File: src/rtl/sos_stream_ctrl.sv
// Stream-side controller for one SOS biquad stage: input FIFO, one-in-flight issue with timeout,
// single-entry result register. Optional latency monitor (max_lat) enabled by SOS_CTRL_LATMON_EN.
module sos_stream_ctrl #(
    parameter int unsigned FIFO_DEPTH = 8,
    parameter int unsigned TIMEOUT    = 63
) (
    input  logic                            clk,
    input  logic                            rst_n,
    input  logic                            s_valid,
    output logic                            s_ready,
    input  logic [15:0]                     s_data,
    output logic                            m_valid,
    input  logic                            m_ready,
    output logic [15:0]                     m_data,
    output logic                            sos_valid_in,
    output logic [15:0]                     sos_data_in,
    input  logic                            sos_valid_out,
    input  logic [15:0]                     sos_data_out,
    output logic [$clog2(FIFO_DEPTH):0]     fifo_level,
    output logic                            busy,
    output logic                            timeout_err
`ifdef SOS_CTRL_LATMON_EN
    ,
    output logic [7:0]                      max_lat
`endif
);

    localparam int unsigned AW = $clog2(FIFO_DEPTH);
    localparam int unsigned LW = AW + 1;
    localparam int unsigned CW = 8;

    typedef enum logic [1:0] {
        IDLE  = 2'd0,
        ISSUE = 2'd1,
        WAIT  = 2'd2
    } state_t;

    state_t          state;
    logic [15:0]     mem [FIFO_DEPTH];
    logic [AW-1:0]   wr_ptr;
    logic [AW-1:0]   rd_ptr;
    logic [LW-1:0]   count;
    logic [CW-1:0]   wait_cnt;
    logic            push;
    logic            pop;

    // Status is a pure function of registered state: no path from m_ready or sos_valid_out.
    assign s_ready    = (count != LW'(FIFO_DEPTH));
    assign fifo_level = count;
    assign busy       = (state != IDLE);
    assign push       = s_valid && s_ready;
    assign pop        = (state == IDLE) && (count != '0) && !m_valid;

    // FIFO storage; contents need no reset since count gates every read.
    always_ff @(posedge clk) begin
        if (push) begin
            mem[wr_ptr] <= s_data;
        end
    end

    always_ff @(posedge clk or negedge rst_n) begin
        if (!rst_n) begin
            wr_ptr <= '0;
            rd_ptr <= '0;
            count  <= '0;
        end else begin
            if (push) begin
                wr_ptr <= AW'(wr_ptr + 1'b1);
            end
            if (pop) begin
                rd_ptr <= AW'(rd_ptr + 1'b1);
            end
            count <= LW'(count + LW'(push) - LW'(pop));
        end
    end

    // Issue FSM with registered stage and result outputs.
    always_ff @(posedge clk or negedge rst_n) begin
        if (!rst_n) begin
            state        <= IDLE;
            sos_valid_in <= 1'b0;
            sos_data_in  <= '0;
            wait_cnt     <= '0;
            m_valid      <= 1'b0;
            m_data       <= '0;
            timeout_err  <= 1'b0;
`ifdef SOS_CTRL_LATMON_EN
            max_lat      <= '0;
`endif
        end else begin
            if (m_valid && m_ready) begin
                m_valid <= 1'b0;
            end
            case (state)
                IDLE: begin
                    if (pop) begin
                        sos_data_in  <= mem[rd_ptr];
                        sos_valid_in <= 1'b1;
                        state        <= ISSUE;
                    end
                end
                ISSUE: begin
                    sos_valid_in <= 1'b0;
                    wait_cnt     <= '0;
                    state        <= WAIT;
                end
                WAIT: begin
                    wait_cnt <= CW'(wait_cnt + 1'b1);
                    // A result arriving on the timeout cycle still counts as a result.
                    if (sos_valid_out) begin
                        m_data  <= sos_data_out;
                        m_valid <= 1'b1;
                        state   <= IDLE;
`ifdef SOS_CTRL_LATMON_EN
                        if (wait_cnt > max_lat) begin
                            max_lat <= wait_cnt;
                        end
`endif
                    end else if (wait_cnt == CW'(TIMEOUT)) begin
                        timeout_err <= 1'b1;
                        state       <= IDLE;
                    end
                end
                default: begin
                    state <= IDLE;
                end
            endcase
        end
    end

endmodule

File: config.mk
export PLATFORM = ihp-sg13g2
export DESIGN_NAME = sos_stream_ctrl
export DESIGN_NICKNAME = d
export VERILOG_FILES = /design/src/rtl/sos_stream_ctrl.sv
export SDC_FILE = /design/constraint.sdc
export NUM_CORES = 1
export LEC_CHECK = 0
export BUFFER_PORTS_ARGS = -buffer_cell sg13g2_buf_2
export CAP_MARGIN = 20
export CELL_PAD_IN_SITES_DETAIL_PLACEMENT = 0
export CELL_PAD_IN_SITES_GLOBAL_PLACEMENT = 2
export CORE_MARGIN = 22
export CORE_UTILIZATION = 30
export DETAILED_ROUTE_END_ITERATION = 7
export PLACE_DENSITY_LB_ADDON = 0.1
export SYNTH_ARGS = -nofsm -noshare
export SYNTH_HDL_FRONTEND = slang
export SYNTH_SLANG_ARGS = --single-unit
export TNS_END_PERCENT = 50
File: constraint.sdc
create_clock -name clk -period 3.6 [get_ports clk]
set_input_delay 1.08 -clock clk [delete_from_list [all_inputs] [get_ports clk]]
set_output_delay 1.08 -clock clk [all_outputs]
set_load 0.03 [all_outputs]
## Word-level counts from Yosys, hierarchy flattened

Memory sizes are Yosys's and may differ from the RTL's. A register that Yosys moved wholly into a read port is not among the register bits.
Index checks and enable logic that the tools add are counted.
Widths: inputs -> output; s select.

- Add/sub/neg operators: 5
- Reductions and logical operators: 16
- Equality and inequality tests: 6
- $mul: 0
- Div/mod/pow operators: 0
- Shifts and indexed selects: 0
- Bitwise logic cells: 1
- Muxes and demuxes: 12
- Order comparisons: 0

Operators by type and width:

| kind | number |
|---|---|
| $pmux 8 s2 | 1 |
| $add 8x1->8 const B | 1 |
| $eq 8x6->1 const B | 1 |
| $reduce_and 2->1 | 4 |
| $add 3x1->3 const B | 2 |
| $mux 1 | 6 |
| $mux 2 | 3 |
| $pmux 2 s3 | 1 |
| $reduce_bool 2->1 | 3 |
| $add 4x1->4 | 1 |
| $logic_and 1x1->1 | 4 |
| $ne 4x4->1 const B | 1 |
| $reduce_bool 4->1 | 1 |
| $sub 4x1->4 | 1 |
| $ne 3x3->1 const B | 1 |
| $reduce_and 3->1 | 1 |
| $eq 2x1->1 const B | 1 |
| $eq 2x2->1 const B | 1 |
| $logic_not 1->1 | 2 |
| $logic_not 2->1 | 1 |
| $ne 2x2->1 const B | 1 |
| $pmux 1 s2 | 1 |
| $not 1->1 | 1 |

- Bits in writable memories: 128
- Output and inout bits: 41
- Input bits: 37
- Memories: 1
- Register bits: 39
- Latch bits: 0
- ROM bits: 0

Memory list:

| name | words | bits a word | rd ports | clocked after Yosys merged registers in | wr ports | RTL line | RTL |
|---|---|---|---|---|---|---|---|
| mem | 8 | 16 | 1 | 1 | 1 | 39 | `logic [15:0] mem [FIFO_DEPTH];` |

## Longest topological paths before layout

Gate-level depths: netlist of the first run.

- Word-level depth: 5
- Depth in mapped cells: 8
- Depth with buffers taken out: 4

## Least setup slack after synthesis of the first run

No wires, ideal clock.

- Path type: in2reg
- Start: input s_valid
- End: memory mem[1][10]
- Stages on the path: 6
- Buffers on the path: 2
- Arrival time: 1765 ps
- Setup slack: 1712 ps
- Required time: 3478 ps
- Path through: inv_1 -> a21o_2 -> nor4_1 -> buf_4 -> buf_8 -> mux2_1

- Word-level cells in the longest chain between the ends: 3

RTL lines:

| item | RTL line | RTL |
|---|---|---|
| start, declared | 9 | `input logic s_valid,` |
| $logic_and 1x1->1 | 51 | `assign push = s_valid && s_ready;` |
| $mux 1 | 56 | `if (push) begin` |
| $mux 1 (implied by the code) | 57 | `mem[wr_ptr] <= s_data;` |
| end, declared | 39 |  |

Every way passes these cells.

## Final worst setup path of the first run

- Start: register count[2], in the netlist fifo_level[2]
- End: output s_ready

- Word-level cells in the longest chain between the ends: 1

RTL lines:

| item | RTL line | RTL |
|---|---|---|
| start, declared | 42 | `logic [LW-1:0] count;` |
| start signal, assigned | 73 | `count <= LW'(count + LW'(push) - LW'(pop));` |
| $ne 4x4->1 | 48 | `assign s_ready = (count != LW'(FIFO_DEPTH));` |
| end, declared | 10 | `output logic s_ready,` |

Every way passes these cells.

==> out/metrics.cfg, run 1 <==
[status]
outcome = complete, but fails checks
failed_checks = max-fanout violations

[timing]
maxClockFrequency_mhz = 475.3
timing.final.crit_share_pct = 58.44
layout_min_cycle_time_ns = 2.104
setup-violations-final = 0
finalMaxSlewViolations = 0
final_hold_viol_count = 0
max_fanout_violation_count = 1
worst_pin_slew_ns = 0.4498
finalClockSkew_ns = 0.006860
grt_setup_unrepaired = no
worst_slew_margin_rel_pct = 82.06
fin_setup_tns_ns = 0

[floorplan]
die_h_um = 270.7
taps = 0
core.rowCount = 59
floorplan.core_area_mm2 = 0.05053
chipWidth_um = 270.7
fp.dieArea_mm2 = 0.07328
top_level_ports = 78
initial_utilization_pct = 30.51

[power_and_ir_drop]
power_frac_seq_pct = 51.0
max-vdd-ir-drop_mv = 6.099
totalPowerFinal_mw = 8.837
power.share.clock_pct = 22.5
static-leakage-power_nw = 2144
net_switching_power_of_the_design_mw = 2.082
p_sw_share_pct = 23.56
power.density_mw_per_mm2 = 489.5
p_int_mw = 6.752
comb_power_share_pct = 26.5

[min_path]
worstHoldPathType = reg2reg

[yosys]
synth.area.mux_share_pct = 25.16
sequential_share_of_the_synthesized_area_pct = 58.15
avgSynthCellArea_um2 = 25.78
post_synth_num_cell_types = 37
syn-cell-area_mm2 = 0.01542
area_share_of_and_or_nand_nor_cells_after_synthesis_pct = 5.555
synthesis.yosys.warnings = 1
combinational_family_with_the_most_area_after_synthesis = multiplexers
synth_top_flop_cell = dfrbpq_1
synth_compound_gate_area_share_pct = 3.825
synth_xor_area_share_pct = 0.7532
postSynthRegisterBits = 183
synth_cells = 598

[clock_network]
cts_tree = done
hold_fix_buffers_at_cts = 0
ctsResizeCount = 0
clock_sinks = 183
cts_made_buffers = 49
maximum_level_of_the_cts_h_tree = 5
cts.root.buffer_cell = buf_8
clock_latency_ns = 0.37
post_cts.repair.setup_buffers = 0
clock_transition_at_path_regs_ns = 0.03
clock_path_buffers = 3

[global_route]
grt_start_max_net_pins = 17
grt.total_usage_pct = 5.231
aggregate_global_routing_overflow = 0
global_route.usage.metal3_pct = 9.266
grt_busiest_layer = Metal2
antenna_found_initial = 0
grt_first_pass_wirelength_mm = 42.93
grt_pass1_vias = 5581
global_route.usage.metal4_pct = 0
grt_use_metal2_pct = 11.90

[detailed_routing]
dr.pass1.iters = 4
vias_per_cell = 5.820
drt-initial-drc-count = 118
metal3WireLength_mm = 14.24
metal4_routed_wirelength_um = 249
post_route_metal2_wirelength_mm = 14.01
wirelength_mm = 28.50
drcViolationCount = 0
via_count = 4970
detail_route.wl_per_cell_um = 33.37
drt.antenna.violating_nets = 0

[layout]
finish.utilization_pct = 35.73
finalNonFillerCells = 854
area_overhead_vs_synth_pct = 17.10
final_net_count = 884
insertedDiodeCount = 0
final_layout_size_suffix_gt1_share_pct = 16.16

[setup_path]
required_ns = 2.52
startpoint_type = flip-flop
timing.critical_path.fanout_max = 8
worst-setup-path-type = reg2out
worst_ep_arrival_time_ns = 1.02
endpoint_kind = primary output

[placed_design]
dpl.hpwl_mm = 20.94
gp_congestion = 0.5170
placedCellCount = 796
port-buffer-count = 77

[flow_run]
drv_cap = 0

## layer usage
| layer | share of wire, % | vias to the layer above |
|---|---|---|
| Metal1 | - | 2693 |
| Metal3 | 50 | 23 |
| Metal2 | 49 | 2254 |
| Metal4 | 0.87 | 0 |
| Metal5 | 0 | - |
## per-stage QoR
stage | hold slack [ns] | cell area [um2] | setup WS, ns
after CTS | 0.2857 | 18050 | 1.452
after detailed placement | 0.2761 | 16500 | 1.158
after floorplan | 0.2985 | 16340 | 1.712
final | 0.2864 | 18050 | 1.496
after global placement | 0.2759 | 16500 | 1.183
after global routing | 0.3016 | 18050 | 1.379
## state kept, by name, indices dropped and copies added (netlist names)
register	flops
rd_ptr	3
wr_ptr	3
m_data	16
wait_cnt	8
sos_valid_in	1
sos_data_in	16
m_valid	1
mem	128
state	2
fifo_level	4
timeout_err	1
## final timing paths
path                            cells after the start           from  slack, ns             end
worst max-delay path                                3  fifo_level[2]       1.50         s_ready
worst min-delay path                                1    timeout_err       0.29     timeout_err
worst max register to register                      6      rd_ptr[0]       1.98  sos_data_in[9]
worst min register to register                      1    timeout_err       0.29     timeout_err
max in group asynchronous                           4          rst_n       1.87       m_data[1]
min in group asynchronous                           1          rst_n       0.95       wr_ptr[1]
## cell usage after synthesis (all sizes together), types with 3 or more instances
cell	number	area share, %
dfrbpq	183	58
mux2	146	17
buf	63	6.2
a21oi	42	2.5
mux4	32	7.9
nor2	25	1.2
nor2b	19	1.1
o21ai	14	0.82
nor3	10	0.64
inv	9	0.33
nand2	8	0.38
xnor2	7	0.66
nand3	6	0.35
nor4	6	0.42
a21o	5	0.42
nand2b	5	0.29
and2	3	0.18
## cell type report
type	count	area [um2]
Clock buffer	49	1504
Clock inverter	9	48.99
Fill cell	3137	32470
Inverter	9	50.80
Multi-Input combinational cell	342	5441
Sequential cell	183	8965
Tie cell	128	929.0
Timing Repair Buffer	134	1114
## cells in the final DEF, fill, tap and decap left out
cell type  count
mux2_1       140
a21oi_1       41
nand3_1        6
or2_1          1
inv_1         17
and4_2         1
buf_2         78
and3_1         2
dfrbpq_1     183
mux4_1        32
and2_1         3
nor2b_1       19
buf_16        16
a21o_1         4
xor2_1         1
inv_2          1
or3_1          2
nand3b_1       1
o21ai_1       14
nor4_1         6
mux2_2         6
nor3_2         1
xnor2_1        7
or4_1          2
buf_8         33
tiehi        128
a21oi_2        1
nor2_1        25
nor3_1         9
a21o_2         1
a22oi_1        1
nand4_1        2
nand2_1        8
buf_1         56
and4_1         1
nand2b_1       5
## worst max-delay path, cell delays in order (launching register included)
cell and delay, ns:
dfrbpq_1 0.25, nor3_2 0.20, nand2_1 0.09, buf_2 0.12
## power groups by stage
stage          sequential, mW  combinational, mW  clock [mW]
2_1_floorplan            4.56               1.84           0
3_3_place_gp             4.54               2.38           0
3_5_place_dp             4.55               2.38           0
4_1_cts                  4.53               2.40        2.03
5_1_grt                  4.61               2.57        2.12
6_report                 4.51               2.34        1.99
## kinds of logic (layout without fill, tap and decap cells)
group                  Yosys count  after routing
AO/OA/AOI/OAI                   62             62
multiplexers                   178            178
other                            1            128
buffers and inverters           72            201
AND/OR/NAND/NOR                 94             94
flip-flops                     183            183
XOR/XNOR                         8              8
(Power assumes the default switching activity.)
==> run 2, diff against run 1 <==
clock period = 1.9 ns   (was 3.6 ns; I/O delays follow)
==> out/metrics.cfg, run 2 (synthesis gave the netlist of run 1 again) <==
[layout]
commonest_cells_after_routing_fill_and_taps_aside = dfrbpq_1 (183), mux2_1 (140), tiehi (128)
reg.largest.list = mem (128), m_data (16), sos_data_in (16)
largest_reg_flops = 128  ; unchanged
area_overhead_vs_synth_pct = 18.15
insertedDiodeCount = 0  ; unchanged
top_register = mem
final_net_count = 891  ; +0.79%
final_layout_size_suffix_gt1_share_pct = 18.58  ; +2.4 points
layout.cells.most_common = dfrbpq_1
finalNonFillerCells = 861  ; +0.82%
stdcell_area_mm2 = 0.01821  ; +0.89%

[timing]
layout_min_cycle_time_ns = 1.611
layout_setup_ws_ns = 0.2891  ; -1.207 ns
worst_pin_slew_ns = 0.4152  ; -0.03457 ns
max_fanout_violation_count = 1  ; unchanged
final_hold_viol_count = 0  ; unchanged
final.hold.worst_slack_ns = 0.2873  ; +0.0008880 ns
setup-violations-final = 0  ; unchanged
finalClockSkew_ns = 0.005529  ; -0.001331 ns
finalMaxSlewViolations = 0  ; unchanged
grt_setup_unrepaired = no
maxClockFrequency_mhz = 620.8
fin_setup_tns_ns = 0  ; unchanged
timing.final.crit_share_pct = 84.79
worst_slew_margin_rel_pct = 83.44  ; +1.4 points

[detailed_routing]
drt.antenna.violating_nets = 0  ; unchanged
wirelength_mm = 28.28  ; -0.78%
detail_route.wl_per_cell_um = 32.84  ; -1.6%
metal4_routed_wirelength_um = 59  ; -76%
route.top_layer_used = Metal4
drt-initial-drc-count = 144  ; +22%
metal3WireLength_mm = 13.99  ; -1.7%
dr.pass1.iters = 4  ; unchanged
via_count = 4960  ; -0.20%
vias_per_cell = 5.761  ; -1.0%
drcViolationCount = 0  ; unchanged
post_route_metal2_wirelength_mm = 14.22  ; +1.5%

[clock_network]
post_cts.repair.setup_buffers = 0  ; unchanged
ctsResizeCount = 0  ; unchanged
clock_sinks = 183  ; unchanged
cts_tree = done
clock_path_buffers = 3  ; unchanged
clock_latency_ns = 0.37  ; about the same
cts.root.buffer_cell = buf_8
maximum_level_of_the_cts_h_tree = 5  ; unchanged
clock_transition_at_path_regs_ns = 0.03  ; about the same
cts_made_buffers = 49  ; unchanged
hold_fix_buffers_at_cts = 0  ; unchanged

[power_and_ir_drop]
comb_power_share_pct = 26.9  ; +0.4 points
net_switching_power_of_the_design_mw = 3.952  ; +90%
power.density_mw_per_mm2 = 924.0  ; +89%
power.share.clock_pct = 22.3  ; -0.2 points
power_frac_seq_pct = 50.8  ; -0.2 points
p_sw_share_pct = 23.48  ; -0.081 points
static-leakage-power_nw = 2136  ; -0.35%
p_int_mw = 12.88  ; +91%
max-vdd-ir-drop_mv = 8.411  ; +38%

[global_route]
grt.total_usage_pct = 5.220  ; -0.010 points
grt_first_pass_wirelength_mm = 42.93  ; about the same
grt_start_max_net_pins = 17  ; unchanged
antenna_found_initial = 0  ; unchanged
grt_pass1_vias = 5677  ; +1.7%
aggregate_global_routing_overflow = 0  ; unchanged

[floorplan]
top_level_ports = 78  ; unchanged
taps = 0  ; unchanged
core.rowCount = 59  ; unchanged
initial_utilization_pct = 30.51  ; unchanged
fp.dieArea_mm2 = 0.07328  ; unchanged
floorplan.core_area_mm2 = 0.05053  ; unchanged
chipWidth_um = 270.7  ; unchanged
die_h_um = 270.7  ; unchanged

[placed_design]
dpl_cell_area_mm2 = 0.01666  ; +0.98%
port-buffer-count = 77  ; unchanged
gp_congestion = 0.5177  ; +0.14%
place_ws_ns = 0.1725  ; -0.9851 ns
dpl.hpwl_mm = 20.90  ; -0.17%
placedCellCount = 803  ; +0.88%

[setup_path]
startpoint_type = flip-flop
worst-setup-path-type = reg2out
timing.critical_path.fanout_max = 8  ; unchanged
endpoint_kind = primary output
worst_ep_arrival_time_ns = 1.04  ; +0.02 ns
required_ns = 1.33  ; -1.19 ns

[min_path]
worstHoldPathType = reg2reg

[status]
failed_checks = max-fanout violations
outcome = complete, but fails checks

[flow_run]
drv_cap = 0  ; unchanged

## run 2: cell types whose count changed in the layout (fill, tap and decap cells not counted), sizes merged
cell,before,now
buf,183,190
## run 2: cell type report
type | count | area (um2)
Inverter | 9 | 50.80
Multi-Input combinational cell | 342 | 5441
Tie cell | 128 | 929.0
Clock buffer | 49 | 1504
Clock inverter | 9 | 48.99
Sequential cell | 183 | 8965
Timing Repair Buffer | 141 | 1276
Fill cell | 3135 | 32310
## run 2: metal layers
layer   vias up  track usage, %
Metal5        -               0
Metal1     2699               -
Metal2     2247           11.73
Metal4        0               0
Metal3       14           9.359
## run 2: power by group through the flow
stage               Sequential (mW)  Clock [mW]  Combinational [mW]
global placement               8.60           0                4.59
detailed placement             8.63           0                4.61
floorplan                      8.64           0                3.48
CTS                            8.58        3.84                4.65
global route                   8.72        4.02                4.96
finish                         8.54        3.75                4.53
## run 2: worst paths after layout
check                              start             end  slack [ns]  depth (start not counted)
max                        fifo_level[2]         s_ready        0.29                          3
min                          timeout_err     timeout_err        0.29                          1
max reg2reg                fifo_level[2]       mem[3][4]        0.47                          6
min reg2reg                  timeout_err     timeout_err        0.29                          1
max in group asynchronous          rst_n       m_data[5]        1.04                          3
min in group asynchronous          rst_n  sos_data_in[4]        0.47                          1
## run 2: critical path: stages (launching register included)
cell	delay (ns)
dfrbpq_1	0.25
nor3_2	0.21
nand2_1	0.09
buf_2	0.12
## run 2: metrics by stage
stage | total power [mW] | utilization [%]
after floorplan | 12.12 | -
after CTS | 17.07 | 36.05
after detailed placement | 13.24 | 32.98
final | 16.83 | 36.05
after global placement | 13.19 | 32.98
after global routing | 17.70 | 36.05
